`src/rtl/axil_apb_bridge_ms.sv`:
```
// AXI4-Lite to APB bridge: one transfer in flight, completer picked by addr[SEL_LSB +: clog2(NUM_SLV)].
// Define APB_TIMEOUT_EN to abort ACCESS phases that exceed TIMEOUT_CYC cycles.
module axil_apb_bridge_ms #(
  parameter int unsigned ADDR_WIDTH  = 32,
  parameter int unsigned DATA_WIDTH  = 32,
  parameter int unsigned NUM_SLV     = 4,
  parameter int unsigned SEL_LSB     = 12,
  parameter int unsigned TIMEOUT_CYC = 16
) (
  input  logic                          ACLK,
  input  logic                          ARESETn,
  input  logic [ADDR_WIDTH-1:0]         AWADDR,
  input  logic                          AWVALID,
  output logic                          AWREADY,
  input  logic [DATA_WIDTH-1:0]         WDATA,
  input  logic [DATA_WIDTH/8-1:0]       WSTRB,
  input  logic                          WVALID,
  output logic                          WREADY,
  output logic [1:0]                    BRESP,
  output logic                          BVALID,
  input  logic                          BREADY,
  input  logic [ADDR_WIDTH-1:0]         ARADDR,
  input  logic                          ARVALID,
  output logic                          ARREADY,
  output logic [DATA_WIDTH-1:0]         RDATA,
  output logic [1:0]                    RRESP,
  output logic                          RVALID,
  input  logic                          RREADY,
  output logic [ADDR_WIDTH-1:0]         PADDR,
  output logic [NUM_SLV-1:0]            PSEL,
  output logic                          PENABLE,
  output logic                          PWRITE,
  output logic [DATA_WIDTH-1:0]         PWDATA,
  output logic [DATA_WIDTH/8-1:0]       PSTRB,
  input  logic [NUM_SLV*DATA_WIDTH-1:0] PRDATA,
  input  logic [NUM_SLV-1:0]            PREADY,
  input  logic [NUM_SLV-1:0]            PSLVERR
);

  localparam int unsigned StrbW = DATA_WIDTH / 8;
  localparam int unsigned SelW  = (NUM_SLV > 1) ? $clog2(NUM_SLV) : 1;
  localparam logic [SelW:0] NumSlvW = (SelW + 1)'(NUM_SLV);

  typedef enum logic [1:0] {StIdle, StSetup, StAccess, StResp} state_e;

  state_e                  state_q, state_d;
  logic [ADDR_WIDTH-1:0]   addr_q, addr_d;
  logic [DATA_WIDTH-1:0]   wdata_q, wdata_d;
  logic [StrbW-1:0]        strb_q, strb_d;
  logic                    write_q, write_d;
  logic [SelW-1:0]         idx_q, idx_d;
  logic [1:0]              resp_q, resp_d;
  logic [DATA_WIDTH-1:0]   rdata_q, rdata_d;
  logic                    pref_wr_q, pref_wr_d;
  logic                    grant_wr, grant_rd;
  logic                    sel_ready, sel_err;
  logic [DATA_WIDTH-1:0]   sel_rdata;

  // Alternating priority only matters when both directions are eligible.
  assign grant_wr = (state_q == StIdle) && AWVALID && WVALID && (pref_wr_q || !ARVALID);
  assign grant_rd = (state_q == StIdle) && ARVALID && !grant_wr;

  always_comb begin
    sel_ready = 1'b0;
    sel_err   = 1'b0;
    sel_rdata = '0;
    for (int unsigned i = 0; i < NUM_SLV; i++) begin
      if (idx_q == SelW'(i)) begin
        sel_ready = PREADY[i];
        sel_err   = PSLVERR[i];
        sel_rdata = PRDATA[i*DATA_WIDTH +: DATA_WIDTH];
      end
    end
  end

`ifdef APB_TIMEOUT_EN
  localparam int unsigned TmoW = $clog2(TIMEOUT_CYC + 1);
  logic [TmoW-1:0] tmo_q, tmo_d;
`else
  logic unused_timeout;
  assign unused_timeout = ^TIMEOUT_CYC;
`endif

  always_comb begin
    state_d   = state_q;
    addr_d    = addr_q;
    wdata_d   = wdata_q;
    strb_d    = strb_q;
    write_d   = write_q;
    idx_d     = idx_q;
    resp_d    = resp_q;
    rdata_d   = rdata_q;
    pref_wr_d = pref_wr_q;
`ifdef APB_TIMEOUT_EN
    tmo_d     = tmo_q;
`endif
    unique case (state_q)
      StIdle: begin
        if (grant_wr || grant_rd) begin
          addr_d    = grant_wr ? AWADDR : ARADDR;
          wdata_d   = grant_wr ? WDATA : '0;
          strb_d    = grant_wr ? WSTRB : '0;
          write_d   = grant_wr;
          idx_d     = addr_d[SEL_LSB +: SelW];
          pref_wr_d = grant_rd;
          if ({1'b0, idx_d} < NumSlvW) begin
            state_d = StSetup;
          end else begin
            state_d = StResp;
            resp_d  = 2'b11;
            rdata_d = grant_rd ? '0 : rdata_q;
          end
        end
      end
      StSetup: begin
        state_d = StAccess;
`ifdef APB_TIMEOUT_EN
        tmo_d   = '0;
`endif
      end
      StAccess: begin
        if (sel_ready) begin
          state_d = StResp;
          resp_d  = sel_err ? 2'b10 : 2'b00;
          rdata_d = write_q ? rdata_q : sel_rdata;
        end
`ifdef APB_TIMEOUT_EN
        else if (tmo_q == TmoW'(TIMEOUT_CYC - 1)) begin
          state_d = StResp;
          resp_d  = 2'b10;
          rdata_d = write_q ? rdata_q : '0;
        end else begin
          tmo_d = tmo_q + 1'b1;
        end
`endif
      end
      StResp: begin
        if (write_q ? BREADY : RREADY) state_d = StIdle;
      end
      default: state_d = StIdle;
    endcase
  end

  always_ff @(posedge ACLK or negedge ARESETn) begin
    if (!ARESETn) begin
      state_q   <= StIdle;
      addr_q    <= '0;
      wdata_q   <= '0;
      strb_q    <= '0;
      write_q   <= 1'b0;
      idx_q     <= '0;
      resp_q    <= 2'b00;
      rdata_q   <= '0;
      pref_wr_q <= 1'b1;
    end else begin
      state_q   <= state_d;
      addr_q    <= addr_d;
      wdata_q   <= wdata_d;
      strb_q    <= strb_d;
      write_q   <= write_d;
      idx_q     <= idx_d;
      resp_q    <= resp_d;
      rdata_q   <= rdata_d;
      pref_wr_q <= pref_wr_d;
    end
  end

`ifdef APB_TIMEOUT_EN
  always_ff @(posedge ACLK or negedge ARESETn) begin
    if (!ARESETn) tmo_q <= '0;
    else          tmo_q <= tmo_d;
  end
`endif

  // Only a decoded index ever reaches SETUP, so PSEL stays one-hot or zero.
  always_comb begin
    PSEL = '0;
    if (state_q == StSetup || state_q == StAccess) begin
      for (int unsigned i = 0; i < NUM_SLV; i++) PSEL[i] = (idx_q == SelW'(i));
    end
  end

  // Handshake outputs are forced low while reset is held, even with valids pending.
  assign AWREADY = grant_wr && ARESETn;
  assign WREADY  = grant_wr && ARESETn;
  assign ARREADY = grant_rd && ARESETn;
  assign PENABLE = (state_q == StAccess);
  assign PADDR   = addr_q;
  assign PWRITE  = write_q;
  assign PWDATA  = wdata_q;
  assign PSTRB   = strb_q;
  assign BVALID  = (state_q == StResp) && write_q;
  assign RVALID  = (state_q == StResp) && !write_q;
  assign BRESP   = resp_q;
  assign RRESP   = resp_q;
  assign RDATA   = rdata_q;

endmodule
```
`config.mk`:
```
export PLATFORM = asap7
export DESIGN_NAME = axil_apb_bridge_ms
export DESIGN_NICKNAME = d
export VERILOG_FILES = /design/src/rtl/axil_apb_bridge_ms.sv
export SDC_FILE = /design/constraint.sdc
export NUM_CORES = 1
export LEC_CHECK = 0
export BUFFER_PORTS_ARGS = -buffer_cell BUFx2_ASAP7_75t_R
export CAP_MARGIN = 30
export CELL_PAD_IN_SITES_DETAIL_PLACEMENT = 0
export CELL_PAD_IN_SITES_GLOBAL_PLACEMENT = 1
export CORE_UTILIZATION = 33
export CORNER = BC
export DETAILED_ROUTE_END_ITERATION = 16
export GPL_TIMING_DRIVEN = 0
export MAX_ROUTING_LAYER = M5
export PLACE_DENSITY = 0.79
export SYNTH_ARGS = -nofsm -noshare
export SYNTH_HDL_FRONTEND = slang
export SYNTH_SLANG_ARGS = --single-unit
```
`constraint.sdc`:
```
# times in ps, capacitances in fF
create_clock -name ACLK -period 200 [get_ports ACLK]
set_input_delay 10 -clock ACLK [delete_from_list [all_inputs] [get_ports ACLK]]
set_output_delay 10 -clock ACLK [all_outputs]
set_load 0.5 [all_outputs]
```
==> run metrics, run 1 <==
IO buf count=355; power per cell area=32800 nW/um^2; Final setup violation count=0; CP max-delay cell=DFFASRHQNx1; DRC=0; initial drt markers=232; Clock Latency Late Sink=53 ps; DP Worst Slack=-14.6 ps; Distinct cells, synth=27; LEAKAGE=85.2 nW; clock slew at reported path FFs=22 ps; Ys Warns=1; die area=350 sq um; via count=10.6k; post-layout util=60.7%; max-cap violation count=0; period utilisation layout=99.7%; layout cell share with drive strength beyond 1=66.4%; commonest non-fill, non-tap cell in the layout=BUFx2; clock root cell=BUFx4; Max transition margin=72.7%; via-per-instance ratio=6.13; depth of the CTS H-tree=3; Die H=18.7 um; RSZ-0062 raised after global routing=true; FMAX=5.02 GHz; worst hold path class=in -> reg; CTS buffer count=9; CTS sink cnt=105; outcome=finished clean; core area=274 sq um; row count=61; Total Neg Setup Slack=0 ps; Critical Path, Cell by Cell=AND2x2 -> AND4x2 -> AND2x4 -> BUFx3 -> BUFx2; area added between synthesis and finish=80.6%; GRT Resource Usage Total=14.0%; Detailed Routing Iterations Pass 1=4; Syn Area/Cell=0.144 sq um; hold_ws=0.328 ps; WL per Instance=2.07 um; Worst path top cell family by delay=simple AND/OR/NAND/NOR gates; CTS tree=done; Final WS setup=0.664 ps; Crit. End Element=output pin; gr ovfl total=0; Clock Skew=5.78 ps; register area share after synthesis=43.3%; most used routing layer=M2; CP Data Required Time=190 ps; Clock Tree Buf Depth=2; Worst Path Class, Setup=reg -> out; GR Layer Usage M3=20.8%; vias in the first global route=9145; GRT M4 Usage=4.29%; first-pass GRT wire length=4700 um; n_diodes=0; Mapped Cells=640; Die Span X=18.7 um; CP Launch Type=flop; post-DP HPWL=2360 um; Critical Path AT=189 ps; Hold Fails Final Rpt=0; Worst path max stage delay=46 ps; most frequent cells in the layout=BUFx2, INVx1, DFFASRHQNx1, TIEHIx1, NAND2x1; mapped cell area=92.0 sq um; Max Slew Vio Count=0; VDD IR max=12.0 mV; I/O pin total=358; shortest period the worst path allows=199 ps; M2 Use GR=22.8%; gpl congestion=0.620; #FFs+latches synth=105; largest net degree at the start of global routing=52; measured slew at the worst slew-check pin=87.3 ps; Routed WL=3590 um; Final ANT Viol Nets=0; CP Max Fanout=3; NumNets Final=1848; Buf/Inv on CP=2; Initial Util=33.6%
==> layout make-up <==
| type | instances | area (sq um) |
|---|---|---|
| Sequential cell | 105 | 39.8 |
| Multi-Input combinational cell | 333 | 41.4 |
| Buffer | 56 | 5.10 |
| Clock buffer | 10 | 1.09 |
| Fill cell | 1330 | 108 |
| Tap cell | 122 | 3.56 |
| Clock inverter | 6 | 1.04 |
| Inverter | 142 | 6.24 |
| Timing Repair Buffer | 851 | 63.2 |
| Tie cell | 107 | 4.68 |
==> layer usage <==
layer  vias up  part of all wire, %  wire (um)
M7           -                    0          0
M6           0                    0          0
M5           0                  7.3        261
M4         249                   11        394
M3         877                   49       1760
M2        5488                   33       1180
M1        4002                    -          -
==> report_power, final <==
part           leakage, nW  switching, mW  internal, mW  total, mW
Sequential            12.0          0.154          1.29       1.45
Clock                 1.38          0.313         0.160      0.472
Combinational         71.8           1.61          1.93       3.53
==> worst min-delay path, delay by kind of cell <==
kind            cells  cell delay, ps
buf+inv             1              11
compound gates      2              21
simple gates        2              22
==> sequential cells by signal (all words and copies together) (netlist names) <==
name and cells:
BRESP 1, PADDR 32, PSTRB 4, PWDATA 32, PWRITE 1, RDATA 32, pref_wr_q 1, state_q 2
==> synth_stat cells <==
library cell	n	area, sq um
NAND2x1	38	3.32
OA211x2	34	3.97
AOI21x1	33	3.85
OR3x1	1	0.0875
OR2x2	34	2.97
AND2x2	6	0.525
INVx2	2	0.117
BUFx6f	4	0.583
OA31x2	32	7.00
AO21x1	34	2.97
INVx1	140	6.12
BUFx2	50	3.65
BUFx3	4	0.350
TIELOx1	1	0.0437
OAI21x1	35	4.08
AO222x2	32	5.60
AOI211x1	2	0.350
AND3x1	6	0.525
NOR2x1	2	0.175
XOR2x2	1	0.160
AND4x1	2	0.204
TIEHIx1	1	0.0437
AO211x2	2	0.467
OR5x1	1	0.117
DFFASRHQNx1	105	39.8
OA21x2	2	0.204
AO22x1	36	4.72
==> metrics by stage <==
step	instances	cell area, sq um	total power, mW
after global placement	1222	126	4.31
after floorplan	745	96.6	3.48
after detailed placement	1224	127	4.33
final	1732	166	5.45
after global routing	1732	166	5.64
after CTS	1505	149	5.20
==> timing repair <==
action,4_1_cts,5_1_grt
endpoints found under the hold margin,157,65
hold buffers,253,214
setup buffers,14,13
resized for setup,17,16
pin swaps,4,1
setup endpoints to repair,39,53
==> kinds of logic (layout without fill, tap and decap cells) <==
logic type / count (synthesis) / count (layout) / synth area share, %
XOR/XNOR: 1 / 1 / 0.174
buffers and inverters: 200 / 1065 / 11.8
AO/OA/AOI/OAI: 242 / 242 / 36.1
AND/OR/NAND/NOR: 90 / 90 / 8.62
flip-flops: 105 / 105 / 43.3
other: 2 / 107 / 0.0951
==> final timing paths <==
kind | from | end | slack, ps | depth (start not counted)
min in group asynchronous | ARESETn | PWDATA[5] | 3 | 5
max in group asynchronous | ARESETn | pref_wr_q | 153 | 5
worst max register to register | state_q[0] | PWDATA[9] | 4 | 6
worst min register to register | BRESP[1] | BRESP[1] | 39 | 1
worst max-delay path | state_q[1] | WREADY | 0.7 | 5
worst min-delay path | PSLVERR[0] | BRESP[1] | 0.3 | 5
Power figures use the tool's default switching activity.
==> run 2: changes to the inputs <==
--- a/config.mk
+++ b/config.mk
@@ -6,7 +6,7 @@
 export NUM_CORES = 1
 export LEC_CHECK = 0
 export BUFFER_PORTS_ARGS = -buffer_cell BUFx2_ASAP7_75t_R
-export CAP_MARGIN = 30
+export CAP_MARGIN = 40
 export CELL_PAD_IN_SITES_DETAIL_PLACEMENT = 0
 export CELL_PAD_IN_SITES_GLOBAL_PLACEMENT = 1
 export CORE_UTILIZATION = 33
@@ -15,6 +15,8 @@
 export GPL_TIMING_DRIVEN = 0
 export MAX_ROUTING_LAYER = M5
 export PLACE_DENSITY = 0.79
+export RECOVER_POWER = 100
+export SETUP_SLACK_MARGIN = 50.0
 export SYNTH_ARGS = -nofsm -noshare
 export SYNTH_HDL_FRONTEND = slang
 export SYNTH_SLANG_ARGS = --single-unit
==> run metrics, run 2 (synthesis results as in run 1) <==
largest net degree at the start of global routing=35 (-33%); Routed WL=3720 um (+3.5%); commonest non-fill, non-tap cell in the layout=BUFx2; outcome=finished with violations; CP Launch Type=flop; Final ANT Viol Nets=0 (unchanged); most frequent cells in the layout=BUFx2, INVx1, DFFASRHQNx1, TIEHIx1; via-per-instance ratio=6.11 (-0.38%); clock slew at reported path FFs=27 ps (+5 ps); clock root cell=BUFx4; Critical Path, Cell by Cell=BUFx3 -> AND2x4 -> AND4x2 -> BUFx6f -> AND2x4 -> BUFx6f -> BUFx6f; LEAKAGE=92.6 nW (+8.7%); I/O pin total=358 (unchanged); reg2reg setup slack=4 ps (about the same); violated checks=setup timing; wire length on M3=1830 um (+3.8%); gr ovfl total=0 (unchanged); CP max-delay cell=DFFASRHQNx1; Die Span X=18.7 um (unchanged); Final WS setup=-14.1 ps (-14.8 ps); CP most frequent cell=BUFx6f; Clock Latency Late Sink=51 ps (-2 ps); post-layout util=62.9% (+2.2 points); measured slew at the worst slew-check pin=138 ps (+51.1 ps); IO buf count=355 (unchanged); Design Area, Final=172 sq um (+3.7%); n_diodes=0 (unchanged); RSZ-0062 raised after global routing=true; Crit Reg-Reg Endpoint=RDATA[10]; Reg2Reg Depth=10 (+4); layout cell share with drive strength beyond 1=68.0% (+1.6 points); core area=274 sq um (unchanged); Total Neg Setup Slack=-37.4 ps (-37.4 ps); post-DP HPWL=2320 um (-1.7%); period utilisation layout=107% (+7.4 points); Detailed Routing Iterations Pass 1=4 (unchanged); CP Max Fanout=2 (-1); first-pass GRT wire length=4930 um (+4.9%); Max transition margin=56.7% (-16 points); CTS sink cnt=105 (unchanged); Max Slew Vio Count=0 (unchanged); shortest period the worst path allows=214 ps (+14.8 ps); Final setup violation count=7 (+7); worst hold path class=in -> async; Critical Path AT=204 ps (+15 ps); r2r startpoint=state_q[0]; CTS tree=done; Cell Area, Placed=128 sq um (+0.73%); Hold Fails Final Rpt=0 (unchanged); Crit. End Element=output pin; max-cap violation count=0 (unchanged); Die H=18.7 um (unchanged); highest metal used=M5; Clock Skew=4.17 ps (-1.60 ps); Worst Path Class, Setup=reg -> out; CP Data Required Time=190 ps (about the same); power per cell area=32100 nW/um^2 (-2.1%); WL per Instance=2.11 um (+1.5%); VDD IR max=12.1 mV (+0.91%); GRT Resource Usage Total=14.7% (+0.75 points); row count=61 (unchanged); Initial Util=33.6% (unchanged); DRC=0 (unchanged); initial drt markers=254 (+9.5%); Clock Tree Buf Depth=2 (unchanged); FMAX=4.67 GHz (-6.9%); routed length on M4=408 um (+3.6%); gpl congestion=0.628 (+1.3%); CTS buffer count=9 (unchanged); depth of the CTS H-tree=3 (unchanged); NumNets Final=1881 (+1.8%); area added between synthesis and finish=87.2%; M2 Wirelength=1220 um (+3.5%); die area=350 sq um (unchanged); via count=10.8k (+1.5%); vias in the first global route=9404 (+2.8%); Worst path max stage delay=46 ps (about the same)
## run 2: cell types whose count changed in the layout (fill, tap and decap cells not counted), moves of 3 or more
cell and change:
BUFx6f +30, AO22x1 -10, AO22x2 +10, BUFx2 -8
BUFx3 +5, BUFx12f +4, BUFx4f +3
## run 2: worst max-delay path by stage
stage / startpoint / end
5_1_grt: state_q[1] / WREADY
3_3_place_gp: ARESETn / ARREADY
4_1_cts: state_q[1] / WREADY
6_report: state_q[1] / WREADY
2_1_floorplan: PADDR[13] / RDATA[10]
3_5_place_dp: PADDR[13] / RDATA[30]
## run 2: metrics by stage
stage | hold WS [ps] | power (mW) | setup slack (ps) | std cells
finish | 0.331 | 5.53 | -14.1 | 1765
global route | 0.611 | 5.72 | -20.9 | 1765
CTS | -27.7 | 5.35 | -14.7 | 1540
detailed placement | 21.9 | 4.36 | -16.2 | 1224
global placement | 24.8 | 4.34 | -36.2 | 1222
floorplan | -15.8 | 3.50 | 7.75 | 745
## run 2: repair_timing
action,CTS,global route
pin swaps,32,11
resized for setup,97,23
setup buffers,34,3
hold buffers,258,221
setup endpoints to repair,118,117
gates cloned,8,1
endpoints found under the hold margin,145,102
## run 2: power breakdown
part	total [mW]	switching (mW)	internal [mW]	leakage [nW]
Clock	0.452	0.309	0.143	1.27
Combinational	3.63	1.65	1.99	79.4
Sequential	1.45	0.153	1.29	12.0
Total	5.53	2.11	3.42	92.6
## run 2: critical path: cells and delay by family (launching register included)
kind	cells	cell delay (ps)
flops	1	46
simple gates	3	54
buf+inv	4	51
## run 2: cell type report
| cell class | instances | area (sq um) |
|---|---|---|
| tap | 122 | 3.56 |
| clock inverter | 6 | 1.04 |
| clock buffer | 10 | 0.991 |
| fill | 1307 | 102 |
| sequential | 105 | 39.8 |
| multi-input combinational | 333 | 42.0 |
| inverter | 142 | 6.30 |
| buffer | 58 | 7.09 |
| tie | 107 | 4.68 |
| timing repair buffer | 882 | 66.8 |
## run 2: metal layers
| layer | vias to the layer above | global-route usage [%] |
|---|---|---|
| M3 | 887 | 21.9 |
| M2 | 5573 | 25.0 |
| M7 | - | - |
| M6 | 0 | - |
| M1 | 4068 | - |
| M5 | 0 | 5.57 |
| M4 | 249 | 3.02 |
==> run 3: changes to the inputs <==
--- a/config.mk
+++ b/config.mk
@@ -5,6 +5,7 @@
 export SDC_FILE = /design/constraint.sdc
 export NUM_CORES = 1
 export LEC_CHECK = 0
+export ABC_AREA = 1
 export BUFFER_PORTS_ARGS = -buffer_cell BUFx2_ASAP7_75t_R
 export CAP_MARGIN = 40
 export CELL_PAD_IN_SITES_DETAIL_PLACEMENT = 0
@@ -14,7 +15,7 @@
 export DETAILED_ROUTE_END_ITERATION = 16
 export GPL_TIMING_DRIVEN = 0
 export MAX_ROUTING_LAYER = M5
-export PLACE_DENSITY = 0.79
+export PLACE_DENSITY = 0.8
 export RECOVER_POWER = 100
 export SETUP_SLACK_MARGIN = 50.0
 export SYNTH_ARGS = -nofsm -noshare
==> run metrics, run 3 <==
Detailed Routing Iterations Pass 1=4 (unchanged); Distinct cells, synth=27 (unchanged); Die Span X=18.6 um (-0.26%); IO buf count=355 (unchanged); Initial Util=33.5% (-0.088 points); Ys Warns=1 (unchanged); Die H=18.6 um (-0.26%); Cell Area, Placed=127 sq um (-0.23%); via-per-instance ratio=6.01 (-1.6%); Clock Tree Buf Depth=2 (unchanged); CP Data Required Time=238 ps (+48 ps); Crit. End Element=flop; hold_ws=2.40 ps (+2.07 ps); gr ovfl total=0 (unchanged); Final WS setup=-5.25 ps (+8.88 ps); shortest period the worst path allows=205 ps (-8.88 ps); Syn Area/Cell=0.141 sq um (-1.8%); clock slew at reported path FFs=27 ps (about the same); dpl cells=1232 (+0.65%); Design Area, Final=188 sq um (+9.2%); Max transition margin=54.2% (-2.6 points); DRC=0 (unchanged); vias in the first global route=9491 (+0.93%); period utilisation layout=103% (-4.4 points); register area share after synthesis=43.5% (+0.26 points); Reg2Reg Depth=11 (+1); mapped cell area=91.5 sq um (-0.59%); Final setup violation count=17 (+10); Max Slew Vio Count=0 (unchanged); Routed WL=4010 um (+8.0%); depth of the CTS H-tree=3 (unchanged); hold path start=PRDATA[99]; Synth Flop Type=DFFASRHQNx1; layout cell share with drive strength beyond 1=65.4% (-2.6 points); via count=11.5k (+6.3%); synth top area cells=DFFASRHQNx1, OAI21x1, AOI21x1, AOI22x1, NOR2x1; Clock Skew=4.26 ps (+0.0846 ps); area added between synthesis and finish=106%; NumNets Final=2023 (+7.5%); top-area cell type share of the netlist area=43.5% (+0.26 points); CP Launch Point=state_q[1]; power per cell area=32200 nW/um^2 (+0.38%); outcome=finished with violations; CP Max Fanout=5 (+3); commonest non-fill, non-tap cell in the layout=BUFx2; async set or reset register ratio after synthesis=100% (unchanged); Critical Path AT=243 ps (+39 ps); GRT Resource Usage Total=15.0% (+0.27 points); die area=348 sq um (-0.52%); total power=6.06 mW (+9.6%); post-layout util=68.9% (+6.0 points); #FFs+latches synth=105 (unchanged); post-DP HPWL=2280 um (-1.7%); r2r startpoint=state_q[1]; Worst Path Class, Setup=reg -> reg; LEAKAGE=107 nW (+16%); first-pass GRT wire length=5000 um (+1.5%); violated checks=setup timing; CP Launch Type=flop; FMAX=4.87 GHz (+4.3%); top cells by count, synth=INVx1, DFFASRHQNx1, OAI21x1; row count=61 (unchanged); max-cap violation count=0 (unchanged); WL per Instance=2.10 um (about the same); top-count cell post-synth=INVx1; VDD IR max=12.3 mV (+1.5%); top cell type by total area after synthesis=DFFASRHQNx1; RSZ-0062 raised after global routing=true; CTS sink cnt=105 (unchanged); I/O pin total=358 (unchanged); initial drt markers=215 (-15%); core area=273 sq um (-0.32%); Mapped Cells=648 (+1.3%); n_diodes=0 (unchanged); largest net degree at the start of global routing=47 (+34%); gpl congestion=0.649 (+3.3%); most frequent cells in the layout=BUFx2, INVx1, DFFASRHQNx1, TIEHIx1, OAI21x1; CTS buffer count=9 (unchanged); measured slew at the worst slew-check pin=147 ps (+8.26 ps); Hold Fails Final Rpt=0 (unchanged); worst hold path class=in -> reg; Clock Latency Late Sink=52 ps (about the same); cell depth of the worst hold path=6; CTS tree=done; Non-Filler Instances=1907 (+8.0%); Final ANT Viol Nets=0 (unchanged); clock root cell=BUFx4
[run 3: cell types whose count changed in the layout (fill, tap and decap cells not counted), moves of 33 or more]
cell / delta
NOR2x1: +42
AOI22x1: +40
OA211x2: -34
OAI21x1: +36
BUFx2: +93
OR2x2: -33
[run 3: area by class of cell]
class	instances	area, sq um
well taps	122	3.56
fillers	1241	85.0
tie cells	107	4.68
plain buffers	47	6.75
clock inverters	7	1.39
flip-flops and latches	105	39.8
multi-input cells	378	45.5
clock buffers	9	0.919
repair buffers	1015	79.8
inverters	116	5.58
repair inverters	1	0.102
[run 3: final timing paths]
path	end	slack (ps)
min in group asynchronous	PWDATA[9]	11
max reg2reg	PADDR[16]	-5
min reg2reg	PADDR[24]	40
min	RDATA[3]	2
max in group asynchronous	pref_wr_q	91
max	PADDR[16]	-5
[run 3: logic make-up after synthesis]
family	Yosys count	synth area share, %
compound gates	254	34.0
xor+xnor	1	0.175
buf+inv	163	9.85
flops	105	43.5
other cells	2	0.0956
simple gates	123	12.4
[run 3: metrics by stage]
step | TNS (ps) | setup slack, ps
after floorplan | 0 | 14.6
after global placement | -298 | -41.9
after detailed placement | -217 | -7.49
after CTS | -36.6 | -5.69
after global routing | -218 | -12.4
final | -48.2 | -5.25
[run 3: metal layers]
metal,GRT usage [%],wire [um],vias up
M1,-,-,4305
M2,25.2,1300,6021
M3,22.9,2070,850
M4,3.10,341,280
M5,5.07,294,0
M6,-,0,0
M7,-,0,-
[run 3: what timing repair did]
item                       CTS  global route
pin swaps                   73            31
setup endpoints to repair  119           119
setup buffers               58             6
gates cloned                16             0
gates resized for setup    232             6
hold endpoints to repair   194           101
hold buffers               266           313
[run 3: power by group]
part | internal, mW | leakage (nW) | switching (mW)
combinational | 2.09 | 94.3 | 2.12
sequential | 1.23 | 11.7 | 0.158
clock | 0.146 | 1.39 | 0.328
[run 3: critical path, cell delays in order (launching register included)]
cell	delay, ps
DFFASRHQNx1	46
AND2x2	21
NAND2x2	10
NOR2x2	12
BUFx6f	16
BUFx6f	13
BUFx12f	13
INVx8	9
BUFx6f	13
BUFx12f	14
NOR2x2	8
OAI22x1	9
